===== config.mk =====
export PLATFORM = ihp-sg13g2
export DESIGN_NAME = mult_div_unit
export DESIGN_NICKNAME = d
export VERILOG_FILES = /design/src/rtl/cpu_types_pkg.sv /design/src/rtl/mdu_datapath.sv /design/src/rtl/mult_div_unit.sv
export SDC_FILE = /design/constraint.sdc
export NUM_CORES = 1
export LEC_CHECK = 0
export BUFFER_PORTS_ARGS = -buffer_cell sg13g2_buf_2
export CAP_MARGIN = 40
export CELL_PAD_IN_SITES_DETAIL_PLACEMENT = 1
export CELL_PAD_IN_SITES_GLOBAL_PLACEMENT = 2
export CORE_UTILIZATION = 35
export DETAILED_ROUTE_END_ITERATION = 16
export GPL_ROUTABILITY_DRIVEN = 0
export PLACE_DENSITY_LB_ADDON = 0.12
export SYNTH_ARGS = -nofsm -noshare
export SYNTH_HDL_FRONTEND = slang
export SYNTH_SLANG_ARGS = --single-unit
export TNS_END_PERCENT = 100

===== constraint.sdc =====
create_clock -name CLK -period 2.3 [get_ports CLK]
set_input_delay 0.23 -clock CLK [delete_from_list [all_inputs] [get_ports CLK]]
set_output_delay 0.23 -clock CLK [all_outputs]
set_load 0.02 [all_outputs]

===== src/rtl/cpu_types_pkg.sv =====
// Shared CPU type definitions: multiply/divide opcodes and MDU sequencing states.
package cpu_types_pkg;

    typedef enum logic [1:0] {
        MDU_MULT,
        MDU_MULTU,
        MDU_DIV,
        MDU_DIVU
    } mdu_op_t;

    typedef enum logic [1:0] {
        IDLE,
        CALC,
        FIX,
        DONE
    } mdu_state_t;

endpackage


===== src/rtl/mdu_datapath.sv =====
// Shift/accumulate registers for shift-add multiply and restoring divide,
// sharing one (WIDTH+1)-bit add/subtract.
module mdu_datapath #(
    parameter int WIDTH = 32
) (
    input  logic             CLK,
    input  logic             nRST,
    input  logic             load,
    input  logic             step,
    input  logic             is_div,
    input  logic [WIDTH-1:0] a_in,
    input  logic [WIDTH-1:0] b_in,
    output logic [WIDTH-1:0] upper,
    output logic [WIDTH-1:0] lower
);

    logic [WIDTH:0]   acc_hi;
    logic [WIDTH-1:0] acc_lo;
    logic [WIDTH-1:0] opnd;
    logic [WIDTH:0]   shifted;
    logic [WIDTH:0]   addend;
    logic [WIDTH+1:0] sum;
    logic [WIDTH:0]   mult_sel;

    // Divide shifts the next dividend bit into the remainder before the trial
    // subtract; multiply adds the multiplicand into the upper half as-is.
    always_comb begin
        shifted  = is_div ? {acc_hi[WIDTH-1:0], acc_lo[WIDTH-1]} : acc_hi;
        addend   = {1'b0, opnd} ^ {(WIDTH+1){is_div}};
        sum      = {1'b0, shifted} + {1'b0, addend} + {{(WIDTH+1){1'b0}}, is_div};
        mult_sel = acc_lo[0] ? sum[WIDTH:0] : shifted;
    end

    always_ff @(posedge CLK) begin
        if (!nRST) begin
            acc_hi <= '0;
            acc_lo <= '0;
            opnd   <= '0;
        end else if (load) begin
            acc_hi <= '0;
            acc_lo <= b_in;
            opnd   <= a_in;
        end else if (step) begin
            if (is_div) begin
                // Carry out of the subtract means no borrow: the trial fits.
                if (sum[WIDTH+1]) begin
                    acc_hi <= sum[WIDTH:0];
                    acc_lo <= {acc_lo[WIDTH-2:0], 1'b1};
                end else begin
                    acc_hi <= shifted;
                    acc_lo <= {acc_lo[WIDTH-2:0], 1'b0};
                end
            end else begin
                acc_hi <= {1'b0, mult_sel[WIDTH:1]};
                acc_lo <= {mult_sel[0], acc_lo[WIDTH-1:1]};
            end
        end
    end

    assign upper = acc_hi[WIDTH-1:0];
    assign lower = acc_lo;

endmodule


===== src/rtl/mult_div_unit.sv =====
// Iterative MULT/MULTU/DIV/DIVU unit with architectural HI/LO registers;
// operands are reduced to magnitudes up front and sign-corrected in FIX.
module mult_div_unit
    import cpu_types_pkg::*;
#(
    parameter int WIDTH = 32,
    parameter int CNT_W = 5
) (
    input  logic             CLK,
    input  logic             nRST,
    input  logic             start,
    input  mdu_op_t          op,
    input  logic [WIDTH-1:0] rs,
    input  logic [WIDTH-1:0] rt,
    input  logic             flush,
    output logic             busy,
    output logic             done,
    output logic             div_by_zero,
    output logic [WIDTH-1:0] hi,
    output logic [WIDTH-1:0] lo
);

    mdu_state_t         state_q, state_d;
    logic [CNT_W-1:0]   cnt_q;
    mdu_op_t            op_q;
    logic               sign_q, sign_r, dbz_q;
    logic               load, step, write;
    logic               in_signed, in_div, run_div;
    logic [WIDTH-1:0]   a_in, b_in, upper, lower;
    logic [WIDTH-1:0]   hi_fix, lo_fix;
    logic [2*WIDTH-1:0] prod, prod_fix;

    assign in_signed = (op == MDU_MULT) || (op == MDU_DIV);
    assign in_div    = (op == MDU_DIV) || (op == MDU_DIVU);
    assign run_div   = (op_q == MDU_DIV) || (op_q == MDU_DIVU);
    assign a_in      = (in_signed && rt[WIDTH-1]) ? -rt : rt;
    assign b_in      = (in_signed && rs[WIDTH-1]) ? -rs : rs;

    always_comb begin
        state_d = state_q;
        load    = 1'b0;
        step    = 1'b0;
        write   = 1'b0;
        case (state_q)
            IDLE: begin
                if (start && !flush) begin
                    state_d = CALC;
                    load    = 1'b1;
                end
            end
            CALC: begin
                if (flush) begin
                    state_d = IDLE;
                end else begin
                    step = 1'b1;
                    if (cnt_q == CNT_W'(WIDTH - 1)) state_d = FIX;
                end
            end
            FIX: begin
                if (flush) begin
                    state_d = IDLE;
                end else begin
                    state_d = DONE;
                    write   = 1'b1;
                end
            end
            DONE: begin
                if (start) begin
                    state_d = CALC;
                    load    = 1'b1;
                end else begin
                    state_d = IDLE;
                end
            end
            default: state_d = IDLE;
        endcase
    end

    // Divide by zero leaves quotient all ones and the dividend in the
    // remainder register, so sign correction is simply skipped.
    always_comb begin
        prod     = {upper, lower};
        prod_fix = sign_q ? -prod : prod;
        if (run_div) begin
            if (dbz_q) begin
                hi_fix = upper;
                lo_fix = '1;
            end else begin
                hi_fix = sign_r ? -upper : upper;
                lo_fix = sign_q ? -lower : lower;
            end
        end else begin
            {hi_fix, lo_fix} = prod_fix;
        end
    end

    always_ff @(posedge CLK) begin
        if (!nRST) begin
            state_q <= IDLE;
            cnt_q   <= '0;
            op_q    <= MDU_MULT;
            sign_q  <= 1'b0;
            sign_r  <= 1'b0;
            dbz_q   <= 1'b0;
            hi      <= '0;
            lo      <= '0;
        end else begin
            state_q <= state_d;
            if (load) begin
                cnt_q  <= '0;
                op_q   <= op;
                sign_q <= in_signed && (rs[WIDTH-1] ^ rt[WIDTH-1]);
                sign_r <= in_signed && rs[WIDTH-1];
                dbz_q  <= in_div && (rt == '0);
            end else if (step) begin
                cnt_q <= cnt_q + CNT_W'(1);
            end
            if (write) begin
                hi <= hi_fix;
                lo <= lo_fix;
            end
        end
    end

    assign busy        = (state_q == CALC) || (state_q == FIX);
    assign done        = (state_q == DONE);
    assign div_by_zero = done && dbz_q;

    mdu_datapath #(
        .WIDTH(WIDTH)
    ) u_datapath (
        .CLK    (CLK),
        .nRST   (nRST),
        .load   (load),
        .step   (step),
        .is_div (run_div),
        .a_in   (a_in),
        .b_in   (b_in),
        .upper  (upper),
        .lower  (lower)
    );

endmodule


==> impl_metrics.env, run 1 <==
export IMPL_drc=0
export IMPL_fmax_ghz=0.4089
export IMPL_die_h_um=317.5
export IMPL_hold_path_class="in -> reg"
export IMPL_fp_row_count=74
export IMPL_first_pass_iters=4
export IMPL_synth_area_per_cell_um2=12.81
export IMPL_multi_input_area_um2=16970
export IMPL_cts_sinks=172
export IMPL_whs_ns=0.1378
export IMPL_core_area_um2=78950
export IMPL_period_minus_slack_ns=2.446
export IMPL_drt_iter0_drc=721
export IMPL_setup_violations=31
export IMPL_worst_slack_ns=-0.1459
export IMPL_ant_nets=0
export IMPL_num_vias=16350
export IMPL_tightest_slew_ns=0.4829
export IMPL_register_area_um2=8439
export IMPL_cts_inserted_buffers=49
export IMPL_power_density_nw_per_um2=276.4
export IMPL_overflow=0
export IMPL_power_mw=9.641
export IMPL_skew_ns=0.02493
export IMPL_hold_violations=0
export IMPL_wirelength_mm=84.43
export IMPL_final_area_um2=34890
export IMPL_cts_root_buf="buf_16"
export IMPL_clock_path_buffers=3
export IMPL_die_area_um2=100800
export IMPL_pre_cts_ws_ns=-0.1730
export IMPL_cts_tree="done"
export IMPL_critPathLaunchType="flop"
export IMPL_cts_htree_levels=5
export IMPL_min_period_over_period=1.063
export IMPL_synth_seq_area_share=0.3016
export IMPL_max_cap_viol_count=0
export IMPL_avgViaCountPerCell=5.911
export IMPL_status="finished, violations left"
export IMPL_synthFlopType="dfrbpq_1"
export IMPL_finish_utilization=0.4419
export IMPL_num_io_pins=137
export IMPL_drive_gt1_frac=0.1255
export IMPL_clkTransAtPathRegs_ns=0.02
export IMPL_start_util=0.3539
export IMPL_netlist_area_um2=27940
export IMPL_n_antenna_cell=0
export IMPL_violations="max-fanout violations, negative setup slack"
export IMPL_grt_use_metal4=0.001094
export IMPL_avgRoutedWirePerCell_um=30.53
export IMPL_gr_max_usage_layer="Metal2"
export IMPL_ys_warn_count=1
export IMPL_power_leakage_nw=2667
export IMPL_crit_path_end_kind="flop"
export IMPL_post_dp_cell_area_um2=31680
export IMPL_synth_seq_cells=172
export IMPL_hpwl_mm=68.78
export IMPL_crit_fanout=8
export IMPL_syn_instance_count=2180
export IMPL_most_common_layout_cells="buf_1 (402), o21ai_1 (281), nor2_1 (205)"
export IMPL_mostFrequentLayoutCell="buf_1"
export IMPL_grt_antenna_before_repair=0
export IMPL_grt_pass1_vias=17130
export IMPL_taps=0
export IMPL_rsz0062_at_grt="true"
export IMPL_use_metal3=0.1885
export IMPL_arrival_ns=2.62
export IMPL_grt_pass1_wl_mm=125.6
export IMPL_nFillCells=5879
export IMPL_nNetsFinal=2826
export IMPL_numPortBuffers=136
export IMPL_grt_use_total=0.1076
export IMPL_grtUsagemetal2=0.2453
export IMPL_peakVddDrop_mv=8.556
export IMPL_grt_start_max_net_pins=17
export IMPL_final_max_slew_viol_count=0
export IMPL_cp_required_ns=2.47
export IMPL_criticalPathCategory="reg -> reg"
export IMPL_drv_fanout=1
export IMPL_slew_headroom=0.8074
export IMPL_clk_latency_ns=0.31
export IMPL_synth_cell_type_count=36
export IMPL_area_growth_syn_to_layout_pct=24.88
export IMPL_fp_dieW_um=317.5
-- power by group --
group / internal (mW) / total [mW] / switching [mW]
combinational: 0.418 / 1.01 / 0.595
clock: 3.10 / 4.39 / 1.29
sequential: 4.15 / 4.24 / 0.0820
total: 7.67 / 9.64 / 1.96
-- final cells by class --
| class | count | area share |
|---|---|---|
| Tie cell | 172 | 0.03578 |
| Clock buffer | 49 | 0.06371 |
| Sequential cell | 172 | 0.2419 |
| Inverter | 63 | 0.01004 |
| Timing Repair Buffer | 634 | 0.1603 |
| Multi-Input combinational cell | 1664 | 0.4864 |
| Clock inverter | 12 | 0.001872 |
-- kinds of logic after synthesis --
group	synth area share
mux	0.03507
simple gates	0.2671
other cells	0.0002598
buf+inv	0.09769
xor+xnor	0.1060
flops	0.3016
compound gates	0.1922
-- cell usage after synthesis (6+ instances only) --
library cell	n	area (um^2)
buf_1	202	1466
and3_1	20	254.0
mux2_1	54	979.8
nor4_2	9	196.0
buf_8	8	188.7
nand2_1	195	1415
nand3b_1	9	114.3
buf_4	17	246.8
inv_1	61	332.0
a221oi_1	31	450.0
nor3_2	6	97.98
or3_1	16	203.2
nand3_1	27	244.9
a21o_1	26	330.2
xnor2_1	130	1887
or2_1	24	217.7
nand4_1	25	272.2
and2_1	70	635.0
or4_1	9	130.6
buf_2	53	480.8
xor2_1	74	1074
o21ai_1	281	2549
a22oi_1	34	368.9
dfrbpq_1	172	8426
nor3_1	87	789.3
nor2b_1	79	716.7
nor4_1	17	185.1
nor2_1	207	1502
a21oi_1	181	1642
nand2b_1	43	390.1
-- through the flow --
step,cells,TNS (ns)
global placement,2654,-0.6831
CTS,2743,-0.3014
detailed placement,2654,-2.599
global route,2766,-5.338
finish,2766,-1.973
floorplan,2351,0
-- worst max-delay path, stage by stage, from the launching register on --
cell      delay (ns)
dfrbpq_2        0.19
buf_8           0.10
buf_16          0.08
buf_1           0.07
nor2b_2         0.11
a22oi_1         0.07
o21ai_1         0.10
buf_1           0.12
nor2_1          0.05
a221oi_1        0.16
buf_2           0.14
buf_2           0.09
a21oi_2         0.08
o21ai_1         0.11
buf_2           0.12
buf_2           0.09
nor2_2          0.06
buf_2           0.14
o21ai_1         0.14
nand4_1         0.15
a21o_1          0.14
-- path summary, 6_finish.rpt --
check                                              to  slack (ns)    start  cells after the start
worst min register to register                 hi[12]        0.28   hi[12]                      2
worst max register to register  u_datapath.acc_hi[24]       -0.15  op_q[1]                     20
worst min-delay path                            dbz_q        0.14    op[1]                      3
worst max-delay path            u_datapath.acc_hi[24]       -0.15  op_q[1]                     20
-- timing repair --
| action | CTS | global route |
|---|---|---|
| setup buffers | 28 | 26 |
| pin swaps | 28 | 55 |
| endpoints found under the hold margin | 0 | 0 |
| setup endpoints to repair | 30 | 54 |
| gates resized for setup | 35 | 44 |
| hold buffers | 0 | 0 |
-- registers in the layout, summed over array words and instances, names as in the netlist --
register           count
cnt_q                  5
hi                    32
dbz_q                  1
state_q                2
sign_q                 1
u_datapath.opnd       32
lo                    32
u_datapath.lower      32
op_q                   1
sign_r                 1
u_datapath.acc_hi     33
-- metal layers --
layer | up-vias | wire length, um
Metal1 | 8416 | -
Metal2 | 7652 | 41770
Metal3 | 281 | 40700
Metal4 | 0 | 1971
Metal5 | - | 0
Note: power is estimated with default switching activity, not from simulation.
==> inputs of run 2 (changes only) <==
--- a/config.mk
+++ b/config.mk
@@ -12,7 +12,7 @@
 export CORE_UTILIZATION = 35
 export DETAILED_ROUTE_END_ITERATION = 16
 export GPL_ROUTABILITY_DRIVEN = 0
-export PLACE_DENSITY_LB_ADDON = 0.12
+export PLACE_DENSITY = 0.84
 export SYNTH_ARGS = -nofsm -noshare
 export SYNTH_HDL_FRONTEND = slang
 export SYNTH_SLANG_ARGS = --single-unit
==> run 2 against run 1 <==
  * The flow still finishes with violations (max-fanout violations, negative setup slack)
  * Sequential share of layout area up 0.20 points
  * Cell count fell by 1.0%
  * Total power hardly changed
  * Critical path type unchanged
  * Non-clock buffer count is 29 lower
  * Largest power group unchanged
  * Clock power is essentially flat
  * Via count rose by 0.10%
  * Cell area fell by 0.94%
  * Maximum frequency increased by 5.4%
  * First-iteration DRC count is 14% higher
  * Register-to-register slack improved by 0.13 ns
  * Global-route usage is 0.43 points lower
==> impl_metrics.env, run 2 (synthesis results as in run 1) <==
export IMPL_status="finished, violations left"
export IMPL_violations="max-fanout violations, negative setup slack"
export IMPL_first_pass_iters=5
export IMPL_criticalPathCategory="reg -> reg"
export IMPL_most_common_layout_cells="buf_1 (391), o21ai_1 (281), nor2_1 (205)"
export IMPL_peakVddDrop_mv=13.86
export IMPL_post_dp_cell_area_um2=31600
export IMPL_fmax_ghz=0.4309
export IMPL_nNetsFinal=2797
export IMPL_cpMaxStageDelayCell="dfrbpq_2"
export IMPL_grt_pass1_wl_mm=122.6
export IMPL_core_area_um2=78950
export IMPL_numPortBuffers=136
export IMPL_crit_family="simple AND/OR/NAND/NOR gates"
export IMPL_num_vias=16370
export IMPL_reg2reg_depth=15
export IMPL_avgRoutedWirePerCell_um=29.78
export IMPL_register_area_um2=8430
export IMPL_die_h_um=317.5
export IMPL_num_io_pins=137
export IMPL_crit_fanout=8
export IMPL_overflow=0
export IMPL_pre_cts_ws_ns=-0.1355
export IMPL_cts_root_buf="buf_16"
export IMPL_drv_fanout=1
export IMPL_crit_path_frequent_cell="buf_8"
export IMPL_clk_latency_ns=0.30
export IMPL_drc=0
export IMPL_grt_start_max_net_pins=17
export IMPL_drt_iter0_drc=822
export IMPL_finalSetupTns_ns=-0.09257
export IMPL_fp_dieW_um=317.5
export IMPL_regMostFlops="u_datapath.acc_hi"
export IMPL_power_leakage_nw=2670
export IMPL_critPathLaunchType="flop"
export IMPL_cts_tree="done"
export IMPL_min_delay_start="op[1]"
export IMPL_min_period_over_period=1.009
export IMPL_clkPwrFrac=0.456
export IMPL_mostFrequentLayoutCell="buf_1"
export IMPL_skew_ns=0.007581
export IMPL_die_area_um2=100800
export IMPL_clock_path_buffers=3
export IMPL_path_cells="buf_8, buf_8, buf_8, nor2b_1, or3_1, and3_1, nand4_1, or3_1, o21ai_1, buf_4, a21oi_2, buf_8, nor2_2, mux2_1, a21o_1"
export IMPL_internal_power_mw=7.667
export IMPL_area_growth_syn_to_layout_pct=23.71
export IMPL_cts_inserted_buffers=49
export IMPL_hpwl_mm=66.36
export IMPL_cts_htree_levels=5
export IMPL_cp_required_ns=2.48
export IMPL_reg2reg_to="u_datapath.acc_hi[1]"
export IMPL_drive_gt1_frac=0.1176
export IMPL_rsz0062_at_grt="true"
export IMPL_largest_reg_flops=33
export IMPL_fp_row_count=74
export IMPL_arrival_ns=2.50
export IMPL_reg2reg_slack_ns=-0.02
export IMPL_taps=0
export IMPL_crit_start="op_q[1]"
export IMPL_power_switching_share=0.2045
export IMPL_hold_violations=0
export IMPL_nFillCells=5916
export IMPL_crit_cells=15
export IMPL_power_frac_comb=0.105
export IMPL_final_area_um2=34560
export IMPL_final_cells=2737
export IMPL_hold_path_class="in -> reg"
export IMPL_grt_pass1_vias=17030
export IMPL_p_switching_mw=1.971
export IMPL_multi_input_area_um2=16980
export IMPL_avgViaCountPerCell=5.980
export IMPL_worst_slack_ns=-0.02048
export IMPL_max_stage_delay_ns=0.23
export IMPL_hold_path_endpoint="dbz_q"
export IMPL_tightest_slew_ns=0.5111
export IMPL_cts_sinks=172
export IMPL_start_util=0.3539
export IMPL_crit_buf_inv=5
export IMPL_p_seq_frac=0.439
export IMPL_dp_cells=2646
export IMPL_slew_headroom=0.7962
export IMPL_setup_violations=6
export IMPL_wirelength_mm=81.52
export IMPL_ant_nets=0
export IMPL_power_mw=9.641
export IMPL_clkTransAtPathRegs_ns=0.02
export IMPL_period_minus_slack_ns=2.320
export IMPL_final_max_slew_viol_count=0
export IMPL_grt_use_total=0.1033
export IMPL_grt_antenna_before_repair=0
export IMPL_whs_path_depth=3
export IMPL_n_antenna_cell=0
export IMPL_power_density_nw_per_um2=279.0
export IMPL_rr_startpoint="op_q[1]"
export IMPL_crit_path_end_kind="flop"
export IMPL_max_cap_viol_count=0
[run 2: changes by cell type in the layout (fill, tap and decap cells not counted), sizes merged]
cell	before	now
buf	683	654
[run 2: routing by layer]
layer | up-vias | GRT usage | routed length, um
Metal1 | 8357 | - | -
Metal2 | 7682 | 0.2448 | 41510
Metal3 | 319 | 0.1739 | 37830
Metal4 | 8 | 0.0003788 | 2051
Metal5 | - | 0.0003042 | 131
[run 2: cell type report]
type / instances / area share
clock buffer: 49 / 0.06431
clock inverter: 12 / 0.001890
inverter: 63 / 0.01003
multi-input combinational: 1664 / 0.4912
sequential: 172 / 0.2439
tie: 172 / 0.03612
timing repair buffer: 605 / 0.1525
[run 2: per-stage QoR]
step,hold slack [ns],util
finish,0.1536,0.4378
global route,0.1298,0.4378
CTS,0.09998,0.4301
detailed placement,0.2769,0.4002
global placement,0.2736,0.4002
floorplan,0.2793,-
[run 2: worst register-to-register path, delay by kind of cell, from the launching register on]
family                 cells  stage delay (ns)
AO/OA/AOI/OAI              3             0.31
buffers and inverters      5             0.54
flip-flops                 1             0.23
multiplexers               1             0.20
AND/OR/NAND/NOR            6             0.94
[run 2: power by group through the flow]
| stage | Combinational [mW] | Sequential [mW] | Clock, mW |
|---|---|---|---|
| 6_report | 1.01 | 4.24 | 4.40 |
| 5_1_grt | 1.11 | 4.24 | 4.58 |
| 4_1_cts | 0.972 | 4.23 | 4.44 |
| 3_5_place_dp | 0.965 | 4.26 | 0 |
| 3_3_place_gp | 0.935 | 4.26 | 0 |
| 2_1_floorplan | 0.702 | 4.19 | 0 |
[run 2: timing repair]
item                       CTS  global route
pin swaps                    3            58
setup endpoints to repair   22            61
resized for setup            6            60
hold buffers                 0             0
setup buffers                5            25
cloned                       0             0
[run 2: worst max path at each step]
stage                       endpoint  slack, ns
6_report        u_datapath.acc_hi[1]      -0.02
3_3_place_gp     u_datapath.opnd[30]      -0.13
4_1_cts        u_datapath.acc_hi[26]      0.008
5_1_grt        u_datapath.acc_hi[28]      -0.16
2_1_floorplan    u_datapath.opnd[30]       0.15
3_5_place_dp     u_datapath.opnd[30]      -0.14
==> inputs of run 3 (changes only) <==
==> constraint.sdc (replaced) <==
create_clock -name CLK -period 2.3 [get_ports CLK]
set_input_delay 0.345 -clock CLK [delete_from_list [all_inputs] [get_ports CLK]]
set_output_delay 0.345 -clock CLK [all_outputs]
set_load 0.02 [all_outputs]
==> run 3 against run 2 <==
  * The flow still finishes with violations (max-fanout violations, negative setup slack)
  * Hold slack improved by 0.092 ns
  * Sequential share of layout area shrank 0.29 points
  * Non-clock buffer count up 38
  * Global-route usage is essentially flat
==> impl_metrics.env, run 3 (synthesis results as in run 1) <==
export IMPL_arrival_ns=2.52
export IMPL_fp_row_count=74
export IMPL_drc=0
export IMPL_grtUsagemetal2=0.2438
export IMPL_setup_violations=21
export IMPL_use_metal3=0.1736
export IMPL_gr_max_usage_layer="Metal2"
export IMPL_reg2reg_depth=17
export IMPL_critPathLaunchType="flop"
export IMPL_rsz0062_at_grt="true"
export IMPL_power_leakage_nw=2642
export IMPL_die_area_um2=100800
export IMPL_register_area_um2=8442
export IMPL_hold_path_class="in -> reg"
export IMPL_avgRoutedWirePerCell_um=29.39
export IMPL_reg2reg_slack_ns=-0.06
export IMPL_finish_utilization=0.4437
export IMPL_cts_root_buf="buf_16"
export IMPL_period_minus_slack_ns=2.363
export IMPL_grt_start_max_net_pins=17
export IMPL_die_h_um=317.5
export IMPL_dp_cells=2675
export IMPL_fp_dieW_um=317.5
export IMPL_clkTransAtPathRegs_ns=0.02
export IMPL_cts_inserted_buffers=49
export IMPL_cp_required_ns=2.46
export IMPL_num_vias=16370
export IMPL_hpwl_mm=66.81
export IMPL_clock_path_buffers=3
export IMPL_final_max_slew_viol_count=0
export IMPL_max_cap_viol_count=0
export IMPL_core_area_um2=78950
export IMPL_grt_antenna_before_repair=0
export IMPL_grt_pass1_wl_mm=122.6
export IMPL_numPortBuffers=136
export IMPL_ant_nets=0
export IMPL_num_io_pins=137
export IMPL_hold_path_endpoint="dbz_q"
export IMPL_most_common_layout_cells="buf_1 (404), o21ai_1 (281), nor2_1 (204)"
export IMPL_hold_violations=0
export IMPL_violations="max-fanout violations, negative setup slack"
export IMPL_slew_headroom=0.8144
export IMPL_rr_startpoint="op_q[1]"
export IMPL_crit_path_end_kind="flop"
export IMPL_drv_fanout=1
export IMPL_worst_slack_ns=-0.06337
export IMPL_nNetsFinal=2835
export IMPL_reg2reg_to="u_datapath.acc_hi[23]"
export IMPL_power_density_nw_per_um2=275.0
export IMPL_grt_use_metal4=0.001473
export IMPL_tightest_slew_ns=0.4655
export IMPL_drive_gt1_frac=0.1315
export IMPL_cts_htree_levels=5
export IMPL_clk_latency_ns=0.30
export IMPL_overflow=0
export IMPL_grt_pass1_vias=16980
export IMPL_status="finished, violations left"
export IMPL_start_util=0.3539
export IMPL_largest_reg_flops=33
export IMPL_nFillCells=5885
export IMPL_whs_path_depth=3
export IMPL_fmax_ghz=0.4231
export IMPL_drt_iter0_drc=806
export IMPL_min_delay_start="op[1]"
export IMPL_min_period_over_period=1.028
export IMPL_final_cells=2775
export IMPL_area_growth_syn_to_layout_pct=25.39
export IMPL_mostFrequentLayoutCell="buf_1"
export IMPL_wirelength_mm=81.57
export IMPL_cts_sinks=172
export IMPL_holdBufCountCts=0
export IMPL_taps=0
export IMPL_regMostFlops="u_datapath.acc_hi"
export IMPL_avgViaCountPerCell=5.898
export IMPL_criticalPathCategory="reg -> reg"
export IMPL_grt_use_total=0.1033
export IMPL_crit_fanout=7
export IMPL_cts_tree="done"
export IMPL_peakVddDrop_mv=10.13
export IMPL_n_antenna_cell=0
export IMPL_first_pass_iters=4
export IMPL_multi_input_area_um2=17020
export IMPL_skew_ns=0.005195
==> run 3: changes by cell type in the layout (fill, tap and decap cells not counted), moves of 2 or more <==
cell      change
buf_8         +4
nor2b_2       +5
buf_2        +15
nand2_2       +2
buf_1        +13
nor3_1        -3
dfrbpq_1      -7
a21oi_2       -2
nor2b_1       -5
a21oi_1       +2
nor3_2        +3
nand2_1       -2
dfrbpq_2      +7
buf_4         +6
==> run 3: repair_timing <==
item	CTS	global route
gates resized for setup	30	73
setup endpoints to repair	27	51
gates cloned	0	0
setup buffers	13	36
pin swaps	25	69
==> run 3: worst max-delay path, stage by stage, from the launching register on <==
cell	delay, ns
dfrbpq_2	0.21
buf_8	0.11
buf_16	0.09
buf_4	0.09
nor2b_1	0.09
buf_2	0.11
o21ai_1	0.13
and3_1	0.19
nand4_1	0.17
or3_1	0.18
o21ai_1	0.10
buf_4	0.14
nor2_2	0.06
buf_8	0.11
nor4_2	0.17
buf_2	0.13
nor4_2	0.04
o21ai_1	0.11
==> run 3: area by class of cell <==
class,count,share of cell area
clock buffers,49,0.06345
repair buffers,643,0.1622
tie cells,172,0.03563
multi-input cells,1664,0.4858
inverters,63,0.009996
flip-flops and latches,172,0.2410
clock inverters,12,0.001865
==> run 3: worst max-delay path by stage <==
| stage | slack (ns) | from | depth (start not counted) | end |
|---|---|---|---|---|
| floorplan | 0.03 | rt[1] | 16 | u_datapath.opnd[30] |
| global placement | -0.1 | rt[1] | 12 | u_datapath.opnd[30] |
| detailed placement | -0.13 | op_q[1] | 16 | u_datapath.acc_hi[25] |
| CTS | 0.003 | op_q[1] | 18 | u_datapath.acc_hi[26] |
| global route | -0.15 | op_q[1] | 17 | u_datapath.acc_hi[20] |
| finish | -0.06 | op_q[1] | 17 | u_datapath.acc_hi[23] |
==> run 3: per-stage QoR <==
stage,setup TNS [ns],area [um^2],setup WS (ns),power [mW],hold slack [ns]
2_1_floorplan,0,29180,0.03311,4.891,0.2793
3_3_place_gp,-0.5170,31900,-0.09539,5.204,0.2728
3_5_place_dp,-2.133,31910,-0.1270,5.238,0.2759
4_1_cts,0,34460,0.003462,9.623,0.2064
5_1_grt,-3.090,35030,-0.1524,9.913,0.2139
6_report,-0.5200,35030,-0.06337,9.633,0.2451
==> run 3: report_power, final <==
part           total [mW]  internal (mW)  switching, mW
clock network        4.37           3.10           1.26
registers            4.24           4.16         0.0844
logic                1.02          0.426          0.599
==> run 3: metal layers <==
layer | up-vias | routed length (um)
Metal2 | 7593 | 41870
Metal1 | 8448 | -
Metal3 | 323 | 37680
Metal4 | 4 | 1885
Metal5 | - | 129
